### config.mk
export PLATFORM = asap7
export DESIGN_NAME = fifo_to_wmst_packer
export DESIGN_NICKNAME = d
export VERILOG_FILES = /design/src/rtl/fifo_to_wmst_packer.sv
export SDC_FILE = /design/constraint.sdc
export NUM_CORES = 1
export LEC_CHECK = 0
export BUFFER_PORTS_ARGS = -buffer_cell BUFx2_ASAP7_75t_R
export CAP_MARGIN = 20
export CORE_ASPECT_RATIO = 0.75
export CORE_UTILIZATION = 30
export CORNER = TC
export CTS_CLUSTER_SIZE = 12
export DETAILED_ROUTE_END_ITERATION = 8
export SLEW_MARGIN = 40
export SYNTH_ARGS = -nofsm -noshare
export SYNTH_HDL_FRONTEND = slang
export SYNTH_SLANG_ARGS = --single-unit
### constraint.sdc
# times in ps, capacitances in fF
create_clock -name clk -period 1670 [get_ports clk]
set_clock_uncertainty 20 [all_clocks]
set_input_delay 0 -clock clk [delete_from_list [all_inputs] [get_ports clk]]
set_output_delay 0 -clock clk [all_outputs]
set_load 1 [all_outputs]
### src/rtl/fifo_to_wmst_packer.sv
// Store-side packer: pops 32-bit words from a non-showahead scfifo, packs them
// into 128-bit beats and hands them to the Avalon write master, one tile per start.
module fifo_to_wmst_packer #(
    parameter int unsigned AW  = 12,
    parameter int unsigned DW  = 32,
    parameter int unsigned XAW = 32,
    parameter int unsigned XDW = 128
) (
    input  logic           clk,
    input  logic           rst,
    input  logic [DW-1:0]  param_waddr,
    input  logic [AW-1:0]  param_iolen,
    input  logic           store_data_start,
    output logic           store_data_done,
    output logic           wmst_fixed_location,
    output logic [XAW-1:0] wmst_write_base,
    output logic [XAW-1:0] wmst_write_length,
    output logic           wmst_go,
    input  logic           wmst_done,
    output logic           wmst_user_write_buffer,
    output logic [XDW-1:0] wmst_user_write_data,
    input  logic           wmst_user_buffer_full,
    input  logic [DW-1:0]  wmst_store_data,
    output logic           store_fifo_pop,
    input  logic           store_fifo_empty
);

    localparam int unsigned WCNT = XDW / DW;
    localparam int unsigned WSH  = $clog2(WCNT);
    localparam int unsigned FW   = $clog2(WCNT + 1);

    typedef enum logic [2:0] {StIdle, StGo, StXfer, StWaitDone, StFin} state_e;

    state_e         state_q;
    logic [XAW-1:0] base_q;
    logic [XAW-1:0] len_q;
    logic [AW-1:0]  iolen_q;
    logic [AW-1:0]  nbeats_q;
    logic           go_q;
    logic           done_q;

    logic [AW-1:0]  popped_q;
    logic [AW-1:0]  beats_q;
    logic [FW-1:0]  fill_q;
    logic           inflight_q;
    logic           beat_valid_q;
    logic [XDW-1:0] beat_q;

    logic [AW-1:0]  nbeats_c;
    logic           start_c;

    // Beats per tile, rounded up; the last beat may be partially filled.
    assign nbeats_c = AW'(({1'b0, param_iolen} + (AW + 1)'(WCNT - 1)) >> WSH);
    assign start_c  = (state_q == StIdle) && store_data_start;

    // Pop only while the pending beat has room for the word plus any word still in flight.
    assign store_fifo_pop = (state_q == StXfer) && !store_fifo_empty &&
                            (popped_q < iolen_q) &&
                            ((fill_q + FW'(inflight_q)) < FW'(WCNT)) && !beat_valid_q;

    assign wmst_user_write_buffer = beat_valid_q && !wmst_user_buffer_full;
    assign wmst_user_write_data   = beat_q;
    assign wmst_fixed_location    = 1'b0;
    assign wmst_write_base        = base_q;
    assign wmst_write_length      = len_q;
    assign wmst_go                = go_q;
    assign store_data_done        = done_q;

    // Tile sequencing FSM with registered go/done pulses and latched tile parameters.
    always_ff @(posedge clk or posedge rst) begin
        if (rst) begin
            state_q  <= StIdle;
            base_q   <= '0;
            len_q    <= '0;
            iolen_q  <= '0;
            nbeats_q <= '0;
            go_q     <= 1'b0;
            done_q   <= 1'b0;
        end else begin
            go_q   <= 1'b0;
            done_q <= 1'b0;
            unique case (state_q)
                StIdle: begin
                    if (store_data_start) begin
                        base_q   <= XAW'(param_waddr);
                        len_q    <= XAW'(nbeats_c) * XAW'(XDW / 8);
                        iolen_q  <= param_iolen;
                        nbeats_q <= nbeats_c;
                        if (param_iolen == '0) begin
                            state_q <= StFin;
                        end else begin
                            state_q <= StGo;
                            go_q    <= 1'b1;
                        end
                    end
                end
                StGo: state_q <= StXfer;
                StXfer: begin
                    if (beats_q == nbeats_q) state_q <= StWaitDone;
                end
                StWaitDone: begin
                    if (wmst_done) state_q <= StFin;
                end
                StFin: begin
                    done_q  <= 1'b1;
                    state_q <= StIdle;
                end
                default: state_q <= StIdle;
            endcase
        end
    end

    // Word capture into lanes, beat formation and beat handshake bookkeeping.
    always_ff @(posedge clk or posedge rst) begin
        if (rst) begin
            popped_q     <= '0;
            beats_q      <= '0;
            fill_q       <= '0;
            inflight_q   <= 1'b0;
            beat_valid_q <= 1'b0;
            beat_q       <= '0;
        end else if (start_c) begin
            popped_q     <= '0;
            beats_q      <= '0;
            fill_q       <= '0;
            inflight_q   <= 1'b0;
            beat_valid_q <= 1'b0;
            beat_q       <= '0;
        end else begin
            inflight_q <= store_fifo_pop;
            if (store_fifo_pop) popped_q <= popped_q + AW'(1);
            // FIFO q is valid the cycle after the pop; popped_q already counts that word.
            if (inflight_q) begin
                for (int unsigned l = 0; l < WCNT; l++) begin
                    if (fill_q == FW'(l)) beat_q[l*DW +: DW] <= wmst_store_data;
                end
                fill_q <= fill_q + FW'(1);
                if (((fill_q + FW'(1)) == FW'(WCNT)) || (popped_q == iolen_q)) begin
                    beat_valid_q <= 1'b1;
                end
            end
            if (wmst_user_write_buffer) begin
                beat_valid_q <= 1'b0;
                beat_q       <= '0;
                fill_q       <= '0;
                beats_q      <= beats_q + AW'(1);
            end
        end
    end

endmodule

### asap7_excerpts/config.mk
# From asap7/config.mk (excerpt)
# The design's config.mk overrides what is set with ?=.
export DONT_USE_CELLS          = *x1p*_ASAP7* *xp*_ASAP7*
export DONT_USE_CELLS          += SDF* ICG*
export IO_PLACER_H             ?= M4
export IO_PLACER_V             ?= M5
export MIN_ROUTING_LAYER       ?= M2
export MIN_CLK_ROUTING_LAYER   ?= M4
export MAX_ROUTING_LAYER       ?= M7
### asap7_excerpts/tech.lef
# From asap7/lef/asap7_tech_1x_201209.lef (excerpt)
LAYER M1
  TYPE ROUTING ;
  DIRECTION VERTICAL ;
  PITCH 0.036 ;
  WIDTH 0.018 ;
END M1
LAYER M2
  TYPE ROUTING ;
  DIRECTION HORIZONTAL ;
  WIDTH 0.018 ;
  PITCH 0.045 0.036 ;
END M2
LAYER M3
  TYPE ROUTING ;
  DIRECTION VERTICAL ;
  PITCH 0.036 ;
  WIDTH 0.018 ;
END M3
LAYER M4
  TYPE ROUTING ;
  DIRECTION HORIZONTAL ;
  PITCH 0.048 ;
  WIDTH 0.024 ;
END M4
LAYER M5
  TYPE ROUTING ;
  DIRECTION VERTICAL ;
  PITCH 0.048 ;
  WIDTH 0.024 ;
END M5
LAYER M6
  TYPE ROUTING ;
  DIRECTION HORIZONTAL ;
  PITCH 0.064 ;
  WIDTH 0.032 ;
END M6
LAYER M7
  TYPE ROUTING ;
  DIRECTION VERTICAL ;
  PITCH 0.064 ;
  WIDTH 0.032 ;
  TYPE ROUTING ;
  DIRECTION VERTICAL ;
END M7
# From asap7/lef/asap7sc7p5t_28_R_1x_220121a.lef (excerpt)
SITE asap7sc7p5t
  CLASS CORE ;
  SIZE 0.054 BY 0.270 ;
END asap7sc7p5t
### asap7_excerpts/setRC.tcl
# From asap7/setRC.tcl (excerpt)
# Resistance in kohm and capacitance in fF, per um of wire. Final timing uses extracted values instead.
set_layer_rc -layer M2 -resistance 4.62311E-02 -capacitance 1.84542E-01
set_layer_rc -layer M3 -resistance 3.63251E-02 -capacitance 1.53955E-01
set_layer_rc -layer M4 -resistance 2.03083E-02 -capacitance 1.89434E-01
set_layer_rc -layer M5 -resistance 1.93005E-02 -capacitance 1.71593E-01
set_layer_rc -layer M6 -resistance 1.18619E-02 -capacitance 1.76146E-01
set_layer_rc -layer M7 -resistance 1.25311E-02 -capacitance 1.47030E-01
set_wire_rc -signal -resistance 3.23151E-02 -capacitance 1.73323E-01
set_wire_rc -clock -resistance 5.13971E-02 -capacitance 1.44549E-01
### asap7_excerpts/cells.lib
/* Parts of the Liberty data used for synthesis and timing (excerpt, values as in the source). It
   holds, for a selection of cell families, the type with the most instances after synthesis of run
   1. Some cells of the worst setup path after layout of run 1 are included. Some of that path's
   arcs have their delay table, in full. Of an arc's conditions, only those that set its delay on
   the path are kept. All files have the units and conditions of the first. Other cells, attributes
   and tables are omitted. */
/* asap7/lib/NLDM/asap7sc7p5t_AO_RVT_TT_nldm_211120.lib.gz */
library (asap7sc7p5t_AO_RVT_TT_nldm_211120) {
  delay_model : table_lookup;
  capacitive_load_unit (1,ff);
  leakage_power_unit : "1pW";
  time_unit : "1ps";
  voltage_unit : "1V";
  nom_temperature : 25;
  nom_voltage : 0.7;
  operating_conditions (PVT_0P7V_25C) {
    process : 1;
    temperature : 25;
    voltage : 0.7;
  }
  lu_table_template (delay_template_7x7_x1) {
    variable_1 : input_net_transition;
    variable_2 : total_output_net_capacitance;
  }
  cell (AO221x1_ASAP7_75t_R) {
    area : 0.1458;
    pin (Y) {
      direction : output;
      function : "(A1 * A2) + (B1 * B2) + (C)";
      max_capacitance : 46.08;
      timing () {
        related_pin : "C";
        timing_sense : positive_unate;
        timing_type : combinational;
        when : "(A1 * !A2 * B1 * !B2)";
        cell_fall (delay_template_7x7_x1) {
          index_1 ("5, 10, 20, 40, 80, 160, 320");
          index_2 ("0.72, 1.44, 2.88, 5.76, 11.52, 23.04, 46.08");
          values ( \
            "29.3357, 32.9187, 38.8571, 49.1869, 68.3254, 105.827, 180.539", \
            "30.5744, 34.1732, 40.1273, 50.4464, 69.597, 107.093, 181.801", \
            "33.0316, 36.6469, 42.5917, 52.9165, 72.0667, 109.566, 184.281", \
            "37.7708, 41.3825, 47.3508, 57.5929, 76.772, 114.264, 188.982", \
            "45.1711, 48.9458, 55.1423, 65.6682, 84.9871, 122.51, 197.221", \
            "55.6067, 59.6719, 66.0975, 76.8383, 96.315, 134.085, 208.878", \
            "70.2011, 74.6807, 81.5841, 92.6948, 112.337, 150.068, 225.149" \
          );
        }
      }
    }
    pin (A1) {
      direction : input;
      capacitance : 0.47191;
    }
    pin (A2) {
      direction : input;
      capacitance : 0.437606;
    }
    pin (B1) {
      direction : input;
      capacitance : 0.517836;
    }
    pin (B2) {
      direction : input;
      capacitance : 0.484954;
    }
    pin (C) {
      direction : input;
      capacitance : 0.481658;
    }
  }
}
/* asap7/lib/NLDM/asap7sc7p5t_INVBUF_RVT_TT_nldm_220122.lib.gz */
library (asap7sc7p5t_INVBUF_RVT_TT_nldm_211120) {
  cell (INVx1_ASAP7_75t_R) {
    area : 0.04374;
    leakage_power () {
      value : 51.1588;
    }
    pin (Y) {
      direction : output;
      function : "!A";
      max_capacitance : 46.08;
    }
    pin (A) {
      direction : input;
      capacitance : 0.619928;
    }
  }
}
/* asap7/lib/NLDM/asap7sc7p5t_SEQ_RVT_TT_nldm_220123.lib */
library (asap7sc7p5t_SEQ_RVT_TT_nldm_220123) {
  lu_table_template (delay_template_7x7) {
    variable_1 : input_net_transition;
    variable_2 : total_output_net_capacitance;
  }
  cell (DFFASRHQNx1_ASAP7_75t_R) {
    area : 0.37908;
    leakage_power () {
      value : 288.555;
    }
    pin (QN) {
      direction : output;
      function : "IQN";
      max_capacitance : 46.08;
      timing () {
        related_pin : "CLK";
        timing_sense : non_unate;
        timing_type : rising_edge;
        cell_fall (delay_template_7x7) {
          index_1 ("5, 10, 20, 40, 80, 160, 320");
          index_2 ("0.72, 1.44, 2.88, 5.76, 11.52, 23.04, 46.08");
          values ( \
            "52.3163, 58.133, 67.2161, 80.6453, 102.26, 141.037, 216.121", \
            "54.0278, 59.8579, 68.9454, 82.3745, 103.994, 142.767, 217.848", \
            "57.3852, 63.2169, 72.3062, 85.7377, 107.359, 146.133, 221.215", \
            "63.0432, 68.8819, 77.9739, 91.4094, 113.046, 151.79, 226.828", \
            "71.2421, 77.1001, 86.1947, 99.6339, 121.274, 160.028, 235.072", \
            "82.509, 88.3227, 97.4044, 110.844, 132.466, 171.227, 246.26", \
            "97.6352, 103.419, 112.47, 125.896, 147.549, 186.348, 261.403" \
          );
        }
      }
    }
    pin (CLK) {
      direction : input;
      capacitance : 0.462899;
    }
    pin (D) {
      direction : input;
      capacitance : 0.561679;
    }
    pin (RESETN) {
      direction : input;
      capacitance : 0.73979;
    }
    pin (SETN) {
      direction : input;
      capacitance : 1.07945;
    }
    ff (IQN,IQNN) {
      clear : "!SETN";
      clocked_on : "CLK";
      next_state : "!D";
      preset : "!RESETN";
    }
  }
}
/* asap7/lib/NLDM/asap7sc7p5t_SIMPLE_RVT_TT_nldm_211120.lib.gz */
library (asap7sc7p5t_SIMPLE_RVT_TT_nldm_211120) {
  lu_table_template (delay_template_7x7_x1) {
    variable_1 : input_net_transition;
    variable_2 : total_output_net_capacitance;
  }
  cell (AND3x1_ASAP7_75t_R) {
    area : 0.08748;
    pin (Y) {
      direction : output;
      function : "(A * B * C)";
      max_capacitance : 46.08;
      timing () {
        related_pin : "C";
        timing_sense : positive_unate;
        timing_type : combinational;
        cell_fall (delay_template_7x7_x1) {
          index_1 ("5, 10, 20, 40, 80, 160, 320");
          index_2 ("0.72, 1.44, 2.88, 5.76, 11.52, 23.04, 46.08");
          values ( \
            "15.2217, 17.9227, 22.8361, 32.3047, 51.0386, 88.4037, 163.031", \
            "17.0598, 19.7513, 24.6789, 34.1354, 52.8242, 90.1979, 164.866", \
            "20.4921, 23.1757, 28.1149, 37.596, 56.3429, 93.7186, 168.351", \
            "25.9776, 28.7748, 33.8401, 43.3522, 62.1222, 99.5001, 174.129", \
            "33.5416, 36.483, 41.5734, 51.1135, 69.9449, 107.366, 182.001", \
            "43.6568, 46.8735, 52.1871, 61.8455, 80.6515, 118.115, 192.813", \
            "57.1916, 60.8755, 66.6782, 76.5294, 95.3139, 132.64, 207.373" \
          );
        }
      }
    }
    pin (A) {
      direction : input;
      capacitance : 0.589755;
    }
    pin (B) {
      direction : input;
      capacitance : 0.553015;
    }
    pin (C) {
      direction : input;
      capacitance : 0.55229;
    }
  }
  cell (NAND2x1_ASAP7_75t_R) {
    area : 0.08748;
    leakage_power () {
      value : 91.2355;
    }
    pin (Y) {
      direction : output;
      function : "(!A) + (!B)";
      max_capacitance : 46.08;
    }
    pin (A) {
      direction : input;
      capacitance : 0.990183;
    }
    pin (B) {
      direction : input;
      capacitance : 0.990331;
    }
  }
}
* Cells and area after synthesis of run 1, for the excerpt's cell types
** Cells by type
- DFFASRHQNx1 :: number 217, total area 82.260 um^2
- INVx1 :: number 207, total area 9.054 um^2
- NAND2x1 :: number 151, total area 13.209 um^2
- AND3x1 :: number 24, total area 2.100 um^2
- AO221x1 :: number 2, total area 0.292 um^2
- types not in the excerpt (28) :: number 450, total area 46.918 um^2
- all cells :: number 1051, total area 153.834 um^2

* Cell delays on the worst setup path of the routed design of run 1
With extracted wires. A load is pins plus wire; the timer also models wire resistance, so a delay can differ from the table's value at that load.
** Launch
- Path type :: reg-to-output
- Launch clock arrival :: 88.7 ps
** Arcs
- DFFASRHQNx1 :: arc CLK to QN, transitions rise to fall, input wire delay 0.0 ps, slew at the input 12.1 ps, fanout 5, load 4.68 fF, cell delay 77.9 ps
- XOR2x2 :: arc A to Y, transitions fall to fall, input wire delay 0.4 ps, slew at the input 52.4 ps, fanout 2, load 1.42 fF, cell delay 40.3 ps
- OR4x1 :: arc B to Y, transitions fall to fall, input wire delay 0.2 ps, slew at the input 12.6 ps, fanout 3, load 1.99 fF, cell delay 42.4 ps
- OR5x1 :: arc A to Y, transitions fall to fall, input wire delay 0.2 ps, slew at the input 23.5 ps, fanout 1, load 0.59 fF, cell delay 39.8 ps
- AO221x1 :: arc C to Y, transitions fall to fall, input wire delay 0.0 ps, slew at the input 14.8 ps, fanout 3, load 1.71 fF, cell delay 36.4 ps
- AND3x1 :: arc C to Y, transitions fall to fall, input wire delay 0.1 ps, slew at the input 19.1 ps, fanout 16, load 14.72 fF, cell delay 64.3 ps
- BUFx2 :: arc A to Y, transitions fall to fall, input wire delay 4.3 ps, slew at the input 110.9 ps, fanout 1, load 1.42 fF, cell delay 43.8 ps
** End of the path
- Arrival time :: 439.0 ps
- Required time :: 1650.0 ps
- Path slack :: 1211.0 ps

==> results of run 1 <==
==> critical path, delay by kind of cell (launching register included) <==
family / cells / cell delay (ps)
simple gates: 3 / 147
flops: 1 / 78
buf+inv: 1 / 44
xor+xnor: 1 / 40
compound gates: 1 / 36
==> final timing paths <==
kind / cells after the start / slack, ps / to
setup / recovery: 6 / 1211 / store_fifo_pop
hold / removal: 8 / 1 / wmst_write_length[6]
setup reg to reg: 7 / 1220 / iolen_q[0]
hold reg to reg: 1 / 44 / popped_q[11]
max in group asynchronous: 11 / 1392 / wmst_user_write_data[60]
min in group asynchronous: 7 / 6 / wmst_write_base[19]
==> routing by layer <==
layer  routed length [µm]  vias to the layer above
M1                      -                     4921
M4                    415                      197
M6                      0                        0
M2                   1590                     7268
M5                    188                        0
M7                      0                        -
M3                   1960                      872
==> power by group through the flow <==
stage,Clock (mW),Combinational (mW),Sequential [mW]
6_report,0.149,0.366,0.267
4_1_cts,0.151,0.349,0.267
3_5_place_dp,0,0.308,0.269
5_1_grt,0.157,0.386,0.271
2_1_floorplan,0,0.227,0.262
3_3_place_gp,0,0.300,0.269
==> layout make-up <==
type                    instances  area, µm²  area share [%]
inverters                     207       9.10            4.00
tie cells                     239       10.5            4.59
well taps                     181       5.28            2.32
flip-flops and latches        217       82.3            36.1
clock inverters                 1      0.146          0.0640
repair buffers                737       57.2            25.1
multi-input cells             543       56.2            24.7
clock buffers                  24       7.01            3.08
==> kinds of logic after synthesis <==
logic type | Yosys count
buffers and inverters | 289
AO/OA/AOI/OAI | 219
adder cells (fa/ha/maj) | 1
XOR/XNOR | 31
AND/OR/NAND/NOR | 292
flip-flops | 217
other | 2
==> state kept, by name, summed over array words and instances (netlist names) <==
signal                cells
state_q                   3
beats_q                  12
inflight_q                1
store_data_done           1
iolen_q                  12
beat_valid_q              1
wmst_write_length        11
wmst_user_write_data    128
wmst_write_base          32
fill_q                    3
popped_q                 12
wmst_go                   1
==> cell usage in the layout, fill, tap and decap left out, drive strengths merged <==
cell,n
OA211,133
OR3,19
NOR3,2
AOI21,7
OA21,56
DFFASRHQN,217
AOI22,2
AND2,14
INV,208
OAI21,6
MAJ,1
NAND3,3
AOI211,1
OR4,9
AND4,4
XNOR2,16
AND5,6
OAI22,1
NAND2,151
TIEHI,217
TIELO,22
AO21,9
XOR2,15
AO22,2
AND3,24
NOR2,10
BUF,761
OR2,46
AO221,2
OR5,4
==> metrics by stage <==
step | util [%] | power [mW] | std cells | hold slack [ps] | setup slack, ps
global placement | 36.1 | 0.569 | 1652 | 13.6 | 1260
global route | 44.9 | 0.813 | 2149 | 0.679 | 1192
detailed placement | 36.8 | 0.576 | 1666 | -0.417 | 1254
CTS | 43.1 | 0.767 | 2032 | -70.7 | 1208
finish | 44.9 | 0.782 | 2149 | 1.12 | 1211
floorplan | - | 0.490 | 1288 | -9.33 | 1054
==> results_dict.tcl, run 1 <==
set metrics [dict create \
    ys.flop_type "DFFASRHQNx1" \
    grtUsageTotal_pct 7.77 \
    syn_inst 1051 \
    cts_hold_buf 341 \
    die_x_um 28.1 \
    synthXorXnorAreaFrac_pct 3.23 \
    path_cells "XOR2x2 > OR4x1 > OR5x1 > AO221x1 > AND3x1 > BUFx2" \
    status "finished clean" \
    switching_share_pct 32.8 \
    synthTopCellsByArea "DFFASRHQNx1 53%, OA211x2 10%, NAND2x1 8.6%, INVx1 5.9%, BUFx2 3.8%" \
    viasPerCell 6.17 \
    setup_viol 0 \
    dp_hpwl_um 2630 \
    m2_usage_pct 18.2 \
    synth_common_cells "217 x DFFASRHQNx1, 207 x INVx1, 151 x NAND2x1, 133 x OA211x2, 80 x BUFx2" \
    timing.fmax_ghz 2.18 \
    cp_data_required_time_ps 1650 \
    clkTransAtPathRegs_ps 12 \
    cts_resized 0 \
    n_fill_cell 2414 \
    r2r_start "state_q[1]" \
    hp-class "input port to flop" \
    yosysMostFrequentCell "DFFASRHQNx1" \
    clk_path_buf_depth 3 \
    seq_power_share_pct 34.2 \
    initial_core_util_pct 30.3 \
    synthArstFlopShare_pct 100 \
    p_int_uw 525 \
    clockPowerShare_pct 19.1 \
    die_area_um2 608 \
    vias 13300 \
    grt_setup_unrepaired "false" \
    finalHoldViolCount 0 \
    synth_compound_area_share_pct 16.1 \
    slew_headroom_pct 48.5 \
    worstHoldStart "param_iolen[4]" \
    drt_iter0_drc 336 \
    slew_violations 0 \
    combinationalPowerShare_pct 46.8 \
    arrival_ps 439 \
    period_minus_slack_ps 459 \
    numCtsBuffers 22 \
    clk_latency_ps 92 \
    avgSynthCellArea_um2 0.146 \
    post-route-period-util_pct 27.5 \
    die_y_um 21.6 \
    worstSetupPathType "flop to output pin" \
    core_um2 507 \
    crit_slowest_cell "DFFASRHQNx1" \
    clock-root-buffer "BUFx8" \
    peakVddDrop_mv 1.13 \
    n_antenna_cell 0 \
    ant_nets 0 \
    grt_max_degree 132 \
    synth_area_um2 154 \
    grt_pass1_wl_um 6210 \
    areaGrowthSynthToFinish_pct 48.0 \
    synthSimpleGateAreaFrac_pct 17.2 \
    powerDensity_nw_per_um2 3430 \
    final_nets 2049 \
    ys_seq_area_share_pct 53.5 \
    portBuffers 256 \
    synth_top_area_share_pct 53.5 \
    placed_area_um2 186 \
    grt_pass1_vias 12200 \
    drc 0 \
    switching_power_uw 256 \
    finalWirelength_um 4150 \
    yosysWarningCount 1 \
    setup_tns_ps 0 \
    worst_pin_slew_ps 165 \
    critPathLaunch "popped_q[10]" \
    cap_violations 0 \
    ios 279 \
    h-tree-depth 1 \
    max_stage_delay_ps 78 \
    grt_overflow 0 \
    cts_tree "done" \
    drt_pass1_iterations 3 \
    synth_comb_area_leader "simple AND/OR/NAND/NOR gates" \
    critPathCaptureType "output pin" \
    clock-sinks 217 \
    postLayoutCellArea_um2 228 \
    synth.ff_latch_count 217 \
    routedWlPerCell_um 1.93 \
    leakage_nw 177 \
    grtUsagem4_pct 2.71 \
    m3_usage_pct 15.2 \
    synth_adder_area_share_pct 0.0853 \
    critPathMaxFanout 16 \
    synth_top_cell_by_area "DFFASRHQNx1" \
    grt.busiest_layer "M2" \
    layout-drive-gt1-share_pct 53.0 \
    place.gp.congestion 0.546 \
    postCtsSetupRepairBufs 0 \
    row_count 72 \
    worst_setup_path_start_kind "flop" \
    synth_cell_types 33 \
]
(Power assumes the default switching activity.)
==> inputs of run 2 (changes only) <==
==> constraint.sdc (replaced) <==
# times in ps, capacitances in fF
create_clock -name clk -period 390 [get_ports clk]
set_clock_uncertainty 20 [all_clocks]
set_input_delay 0 -clock clk [delete_from_list [all_inputs] [get_ports clk]]
set_output_delay 0 -clock clk [all_outputs]
set_load 1 [all_outputs]
==> run 2 against run 1 <==
Effect of this change: clock power increased to 4.3 times the previous value; utilization decreased by 0.27 points; critical path type unchanged; critical endpoint unchanged; sequential share of layout area increased by 0.22 points; sequential cell count unchanged.
==> results_dict.tcl, run 2 (synthesis results as in run 1) <==
set metrics [dict create \
    cts_tree "done" \
    post-route-period-util_pct 96.5 \
    setup_ws_ps 13.6 \
    ff2ff_path_depth 8 \
    areaGrowthSynthToFinish_pct 47.1 \
    n_antenna_cell 0 \
    setup_viol 0 \
    h-tree-depth 1 \
    final_nets 2053 \
    clk_path_buf_depth 3 \
    finalHoldViolCount 0 \
    layout.cells.non_filler 2153 \
    cp_data_required_time_ps 370 \
    wl_m3_um 1910 \
    setup_tns_ps 0 \
    arrival_ps 356 \
    postLayoutCellArea_um2 226 \
    final_common_cell "BUFx2" \
    drc 0 \
    routedWlPerCell_um 1.94 \
    worstSetupPathType "flop to output pin" \
    slew_headroom_pct 39.9 \
    timing.fmax_ghz 2.66 \
    hp-class "input port to flop" \
    seqCellArea_um2 82.3 \
    leakage_nw 173 \
    peakVddDrop_mv 4.30 \
    post-place-ws_ps 22.3 \
    critPathCaptureType "output pin" \
    die_x_um 28.1 \
    initial_core_util_pct 30.3 \
    powerDensity_nw_per_um2 14700 \
    drt_pass1_iterations 4 \
    vias 13400 \
    worst_setup_path_start_kind "flop" \
    die_area_um2 608 \
    clock-sinks 217 \
    route.m4.wl_um 460 \
    cap_violations 0 \
    layout_common_cells "705 x BUFx2, 217 x DFFASRHQNx1, 217 x TIEHIx1" \
    numCtsBuffers 22 \
    drt-m2-wl_um 1630 \
    place.gp.congestion 0.542 \
    clock-root-buffer "BUFx8" \
    drt_iter0_drc 244 \
    n_fill_cell 2371 \
    dp_cells 1672 \
    grt_setup_unrepaired "false" \
    r2r_slack_ps 17 \
    row_count 72 \
    multi_input_area_um2 56.4 \
    dr.max_layer_used "M5" \
    finalWirelength_um 4170 \
    die_y_um 21.6 \
    ant_nets 0 \
    dp_hpwl_um 2540 \
    grt_overflow 0 \
    period_minus_slack_ps 376 \
    slew_violations 0 \
    viasPerCell 6.23 \
    grt_max_degree 92 \
    hold_depth 8 \
    grtUsageTotal_pct 7.80 \
    ios 279 \
    fin_total_pwr_mw 3.34 \
    grt_pass1_wl_um 6240 \
    clk_latency_ps 89 \
    worst_hold_slack_ps 2.93 \
    largest_register_ffs 128 \
    layout-drive-gt1-share_pct 53.2 \
    final_util_pct 44.6 \
    worst_pin_slew_ps 192 \
    clkTransAtPathRegs_ps 12 \
    status "finished clean" \
    core_um2 507 \
    placed_area_um2 185 \
    grt_pass1_vias 12100 \
    portBuffers 256 \
    critPathMaxFanout 3 \
]
## run 2: where the power goes
group / leakage, nW / switching [mW] / total (mW) / internal (mW)
clock: 11.2 / 0.259 / 0.638 / 0.379
combinational: 127 / 0.662 / 1.57 / 0.909
sequential: 34.9 / 0.179 / 1.13 / 0.949
## run 2: worst paths after layout
path                                                  to           start
worst max-delay path                      store_fifo_pop    popped_q[10]
worst min-delay path                wmst_write_length[7]  param_iolen[5]
worst max register to register               popped_q[0]    popped_q[10]
worst min register to register              popped_q[11]    popped_q[11]
max in group asynchronous       wmst_user_write_data[79]             rst
min in group asynchronous                     beats_q[7]             rst
## run 2: critical path: stages (launching register included)
cell         delay [ps]
DFFASRHQNx1          63
XOR2x2               35
OR4x1                43
OR5x1                39
AO221x1              39
AND3x4               31
BUFx6f               18
## run 2: cell type report
type | count | area share [%]
Sequential cell | 217 | 36.3
Tie cell | 239 | 4.62
Multi-Input combinational cell | 543 | 24.9
Tap cell | 181 | 2.33
Clock buffer | 24 | 3.10
Clock inverter | 1 | 0.0644
Inverter | 207 | 4.03
Timing Repair Buffer | 741 | 24.6
## run 2: repair_timing
action                                  in CTS  in global routing
hold buffers                               344                106
hold endpoints to repair                   355                 68
setup buffers                                6                  0
endpoints found under the setup margin       1                  5
pin swaps                                    4                  3
## run 2: layer usage
layer	GRT usage, %	vias up
M3	15.0	917
M5	1.72	0
M7	0	-
M2	18.8	7390
M6	0	0
M1	-	4929
M4	2.73	182
==> inputs of run 3 (changes only) <==
--- a/config.mk
+++ b/config.mk
@@ -12,6 +12,7 @@
 export CORNER = TC
 export CTS_CLUSTER_SIZE = 12
 export DETAILED_ROUTE_END_ITERATION = 8
+export REMOVE_ABC_BUFFERS = 1
 export SLEW_MARGIN = 40
 export SYNTH_ARGS = -nofsm -noshare
 export SYNTH_HDL_FRONTEND = slang
==> run 3 against run 2 <==
Effect of this change: the run now ends with negative hold slack unresolved; count of clock-buffer cells in the layout is the same; via count shrank 1.2%; first-iteration DRC count shrank 7.4%; final cell count is the same; critical path depth is the same; non-clock buffer count is the same; utilization shrank 0.072 points; maximum frequency shrank 2.1%; largest cell class unchanged; largest power group unchanged.
==> results_dict.tcl, run 3 (synthesis results as in run 1) <==
set metrics [dict create \
    ant_nets 0 \
    seqCellArea_um2 82.3 \
    clock-root-buffer "BUFx8" \
    vias 13300 \
    worst_pin_slew_ps 181 \
    critPathCaptureType "output pin" \
    max_stage_delay_ps 65 \
    leakage_nw 173 \
    grt_setup_unrepaired "true" \
    critPathMaxFanout 7 \
    areaGrowthSynthToFinish_pct 46.9 \
    final_common_cell "BUFx2" \
    n_fill_cell 2389 \
    worstHoldEndpoint "popped_q[11]" \
    drt_iter0_drc 226 \
    placed_area_um2 185 \
    viasPerCell 6.16 \
    dp_hpwl_um 2450 \
    ff2ff_path_depth 9 \
    hold_depth 5 \
    grt_max_degree 85 \
    dp_cells 1667 \
    multi_input_area_um2 56.4 \
    cp_data_required_time_ps 370 \
    violations "negative hold slack" \
    slew_headroom_pct 43.5 \
    layout.cells.non_filler 2153 \
    clock-sinks 217 \
    drt_pass1_iterations 4 \
    grt_overflow 0 \
    setup_viol 0 \
    post-place-ws_ps 18.2 \
    finalWirelength_um 4080 \
    core_um2 507 \
    grtUsageTotal_pct 7.63 \
    dr.max_layer_used "M5" \
    numCtsBuffers 22 \
    arrival_ps 364 \
    ios 279 \
    worst_hold_slack_ps -2.35 \
    worst_setup_path_start_kind "flop" \
    worstHoldStart "store_data_start" \
    r2r_start "popped_q[10]" \
    status "complete, but fails checks" \
    cap_violations 0 \
    slew_violations 0 \
    die_area_um2 608 \
    worstSetupPathType "flop to output pin" \
    timing.fmax_ghz 2.60 \
    n_antenna_cell 0 \
    final_util_pct 44.6 \
    hp-class "input port to flop" \
    drt-m2-wl_um 1580 \
    die_x_um 28.1 \
    final_nets 2053 \
    layout-drive-gt1-share_pct 53.2 \
    powerDensity_nw_per_um2 14800 \
    finalHoldViolCount 1 \
    largest_register_ffs 128 \
    h-tree-depth 1 \
    path_cells "XOR2x2 > OR4x1 > OR5x1 > AO221x1 > AND3x4 > BUFx6f" \
    initial_core_util_pct 30.3 \
    wl_m3_um 1930 \
    period_minus_slack_ps 384 \
    route.m4.wl_um 393 \
    postLayoutCellArea_um2 226 \
    grt_pass1_wl_um 6140 \
    routedWlPerCell_um 1.90 \
    clk_latency_ps 90 \
    clkTransAtPathRegs_ps 13 \
    regToRegEndpoint "popped_q[6]" \
    place.gp.congestion 0.543 \
    clk_path_buf_depth 3 \
    r2r_slack_ps 15 \
    grt_pass1_vias 12000 \
    portBuffers 256 \
    drc 0 \
    post-route-period-util_pct 98.5 \
    cts_tree "done" \
    row_count 72 \
    setup_ws_ps 5.66 \
    layout_common_cells "706 x BUFx2, 217 x DFFASRHQNx1, 217 x TIEHIx1" \
    die_y_um 21.6 \
    peakVddDrop_mv 4.38 \
    crit_slowest_cell "DFFASRHQNx1" \
]
[run 3: cell types whose count changed in the layout (fill, tap and decap cells not counted)]
cell,before,now
BUFx24,1,0
INVx6,1,0
BUFx8,4,3
BUFx2,705,706
BUFx10,1,3
BUFx6f,10,8
BUFx3,24,25
INVx4,0,1
[run 3: how the worst max path moves through the flow]
stage / from / end / slack (ps) / depth (start not counted)
floorplan: state_q[1] / wmst_user_write_data[0] / -365 / 3
global placement: popped_q[9] / popped_q[0] / 21 / 8
detailed placement: popped_q[9] / popped_q[3] / 18 / 8
CTS: popped_q[10] / store_fifo_pop / -13 / 7
global route: popped_q[10] / store_fifo_pop / -5 / 6
finish: popped_q[10] / store_fifo_pop / 6 / 6
[run 3: per-layer routing]
metal  vias up  track usage, %
M1        4929               -
M2        7268            18.5
M3         876            15.0
M4         189            2.21
M5           0            1.61
M6           0               0
M7           -               0
[run 3: critical path, delay by kind of cell, from the launching register on]
kind | cells | cell delay (ps)
AO/OA/AOI/OAI | 1 | 39
XOR/XNOR | 1 | 35
buffers and inverters | 1 | 20
flip-flops | 1 | 65
AND/OR/NAND/NOR | 3 | 113
[run 3: layout make-up]
cell class	instances	share of cell area [%]
clock inverter	1	0.0645
clock buffer	24	3.10
timing repair buffer	741	24.5
sequential	217	36.4
inverter	207	4.03
tap	181	2.34
tie	239	4.63
multi-input combinational	543	24.9
[run 3: power breakdown]
group | leakage (nW) | internal [mW] | switching [mW]
Clock | 11.2 | 0.379 | 0.257
Combinational | 127 | 0.912 | 0.657
Sequential | 34.9 | 0.949 | 0.181
Total | 173 | 2.24 | 1.09
[run 3: timing repair]
item                                    in CTS  in global routing
gates resized for setup                      5                  0
setup buffers                                7                  4
hold endpoints to repair                   394                 63
hold buffers                               343                108
endpoints found under the setup margin       1                  4
cloned                                       0                  0
pin swaps                                    4                  3
[run 3: through the flow]
step                      TNS, ps  total power [mW]
final                           0              3.34
after global routing        -4.56              3.47
after CTS                   -12.7              3.30
after detailed placement        0              2.46
after global placement          0              2.46
after floorplan            -99119              2.07
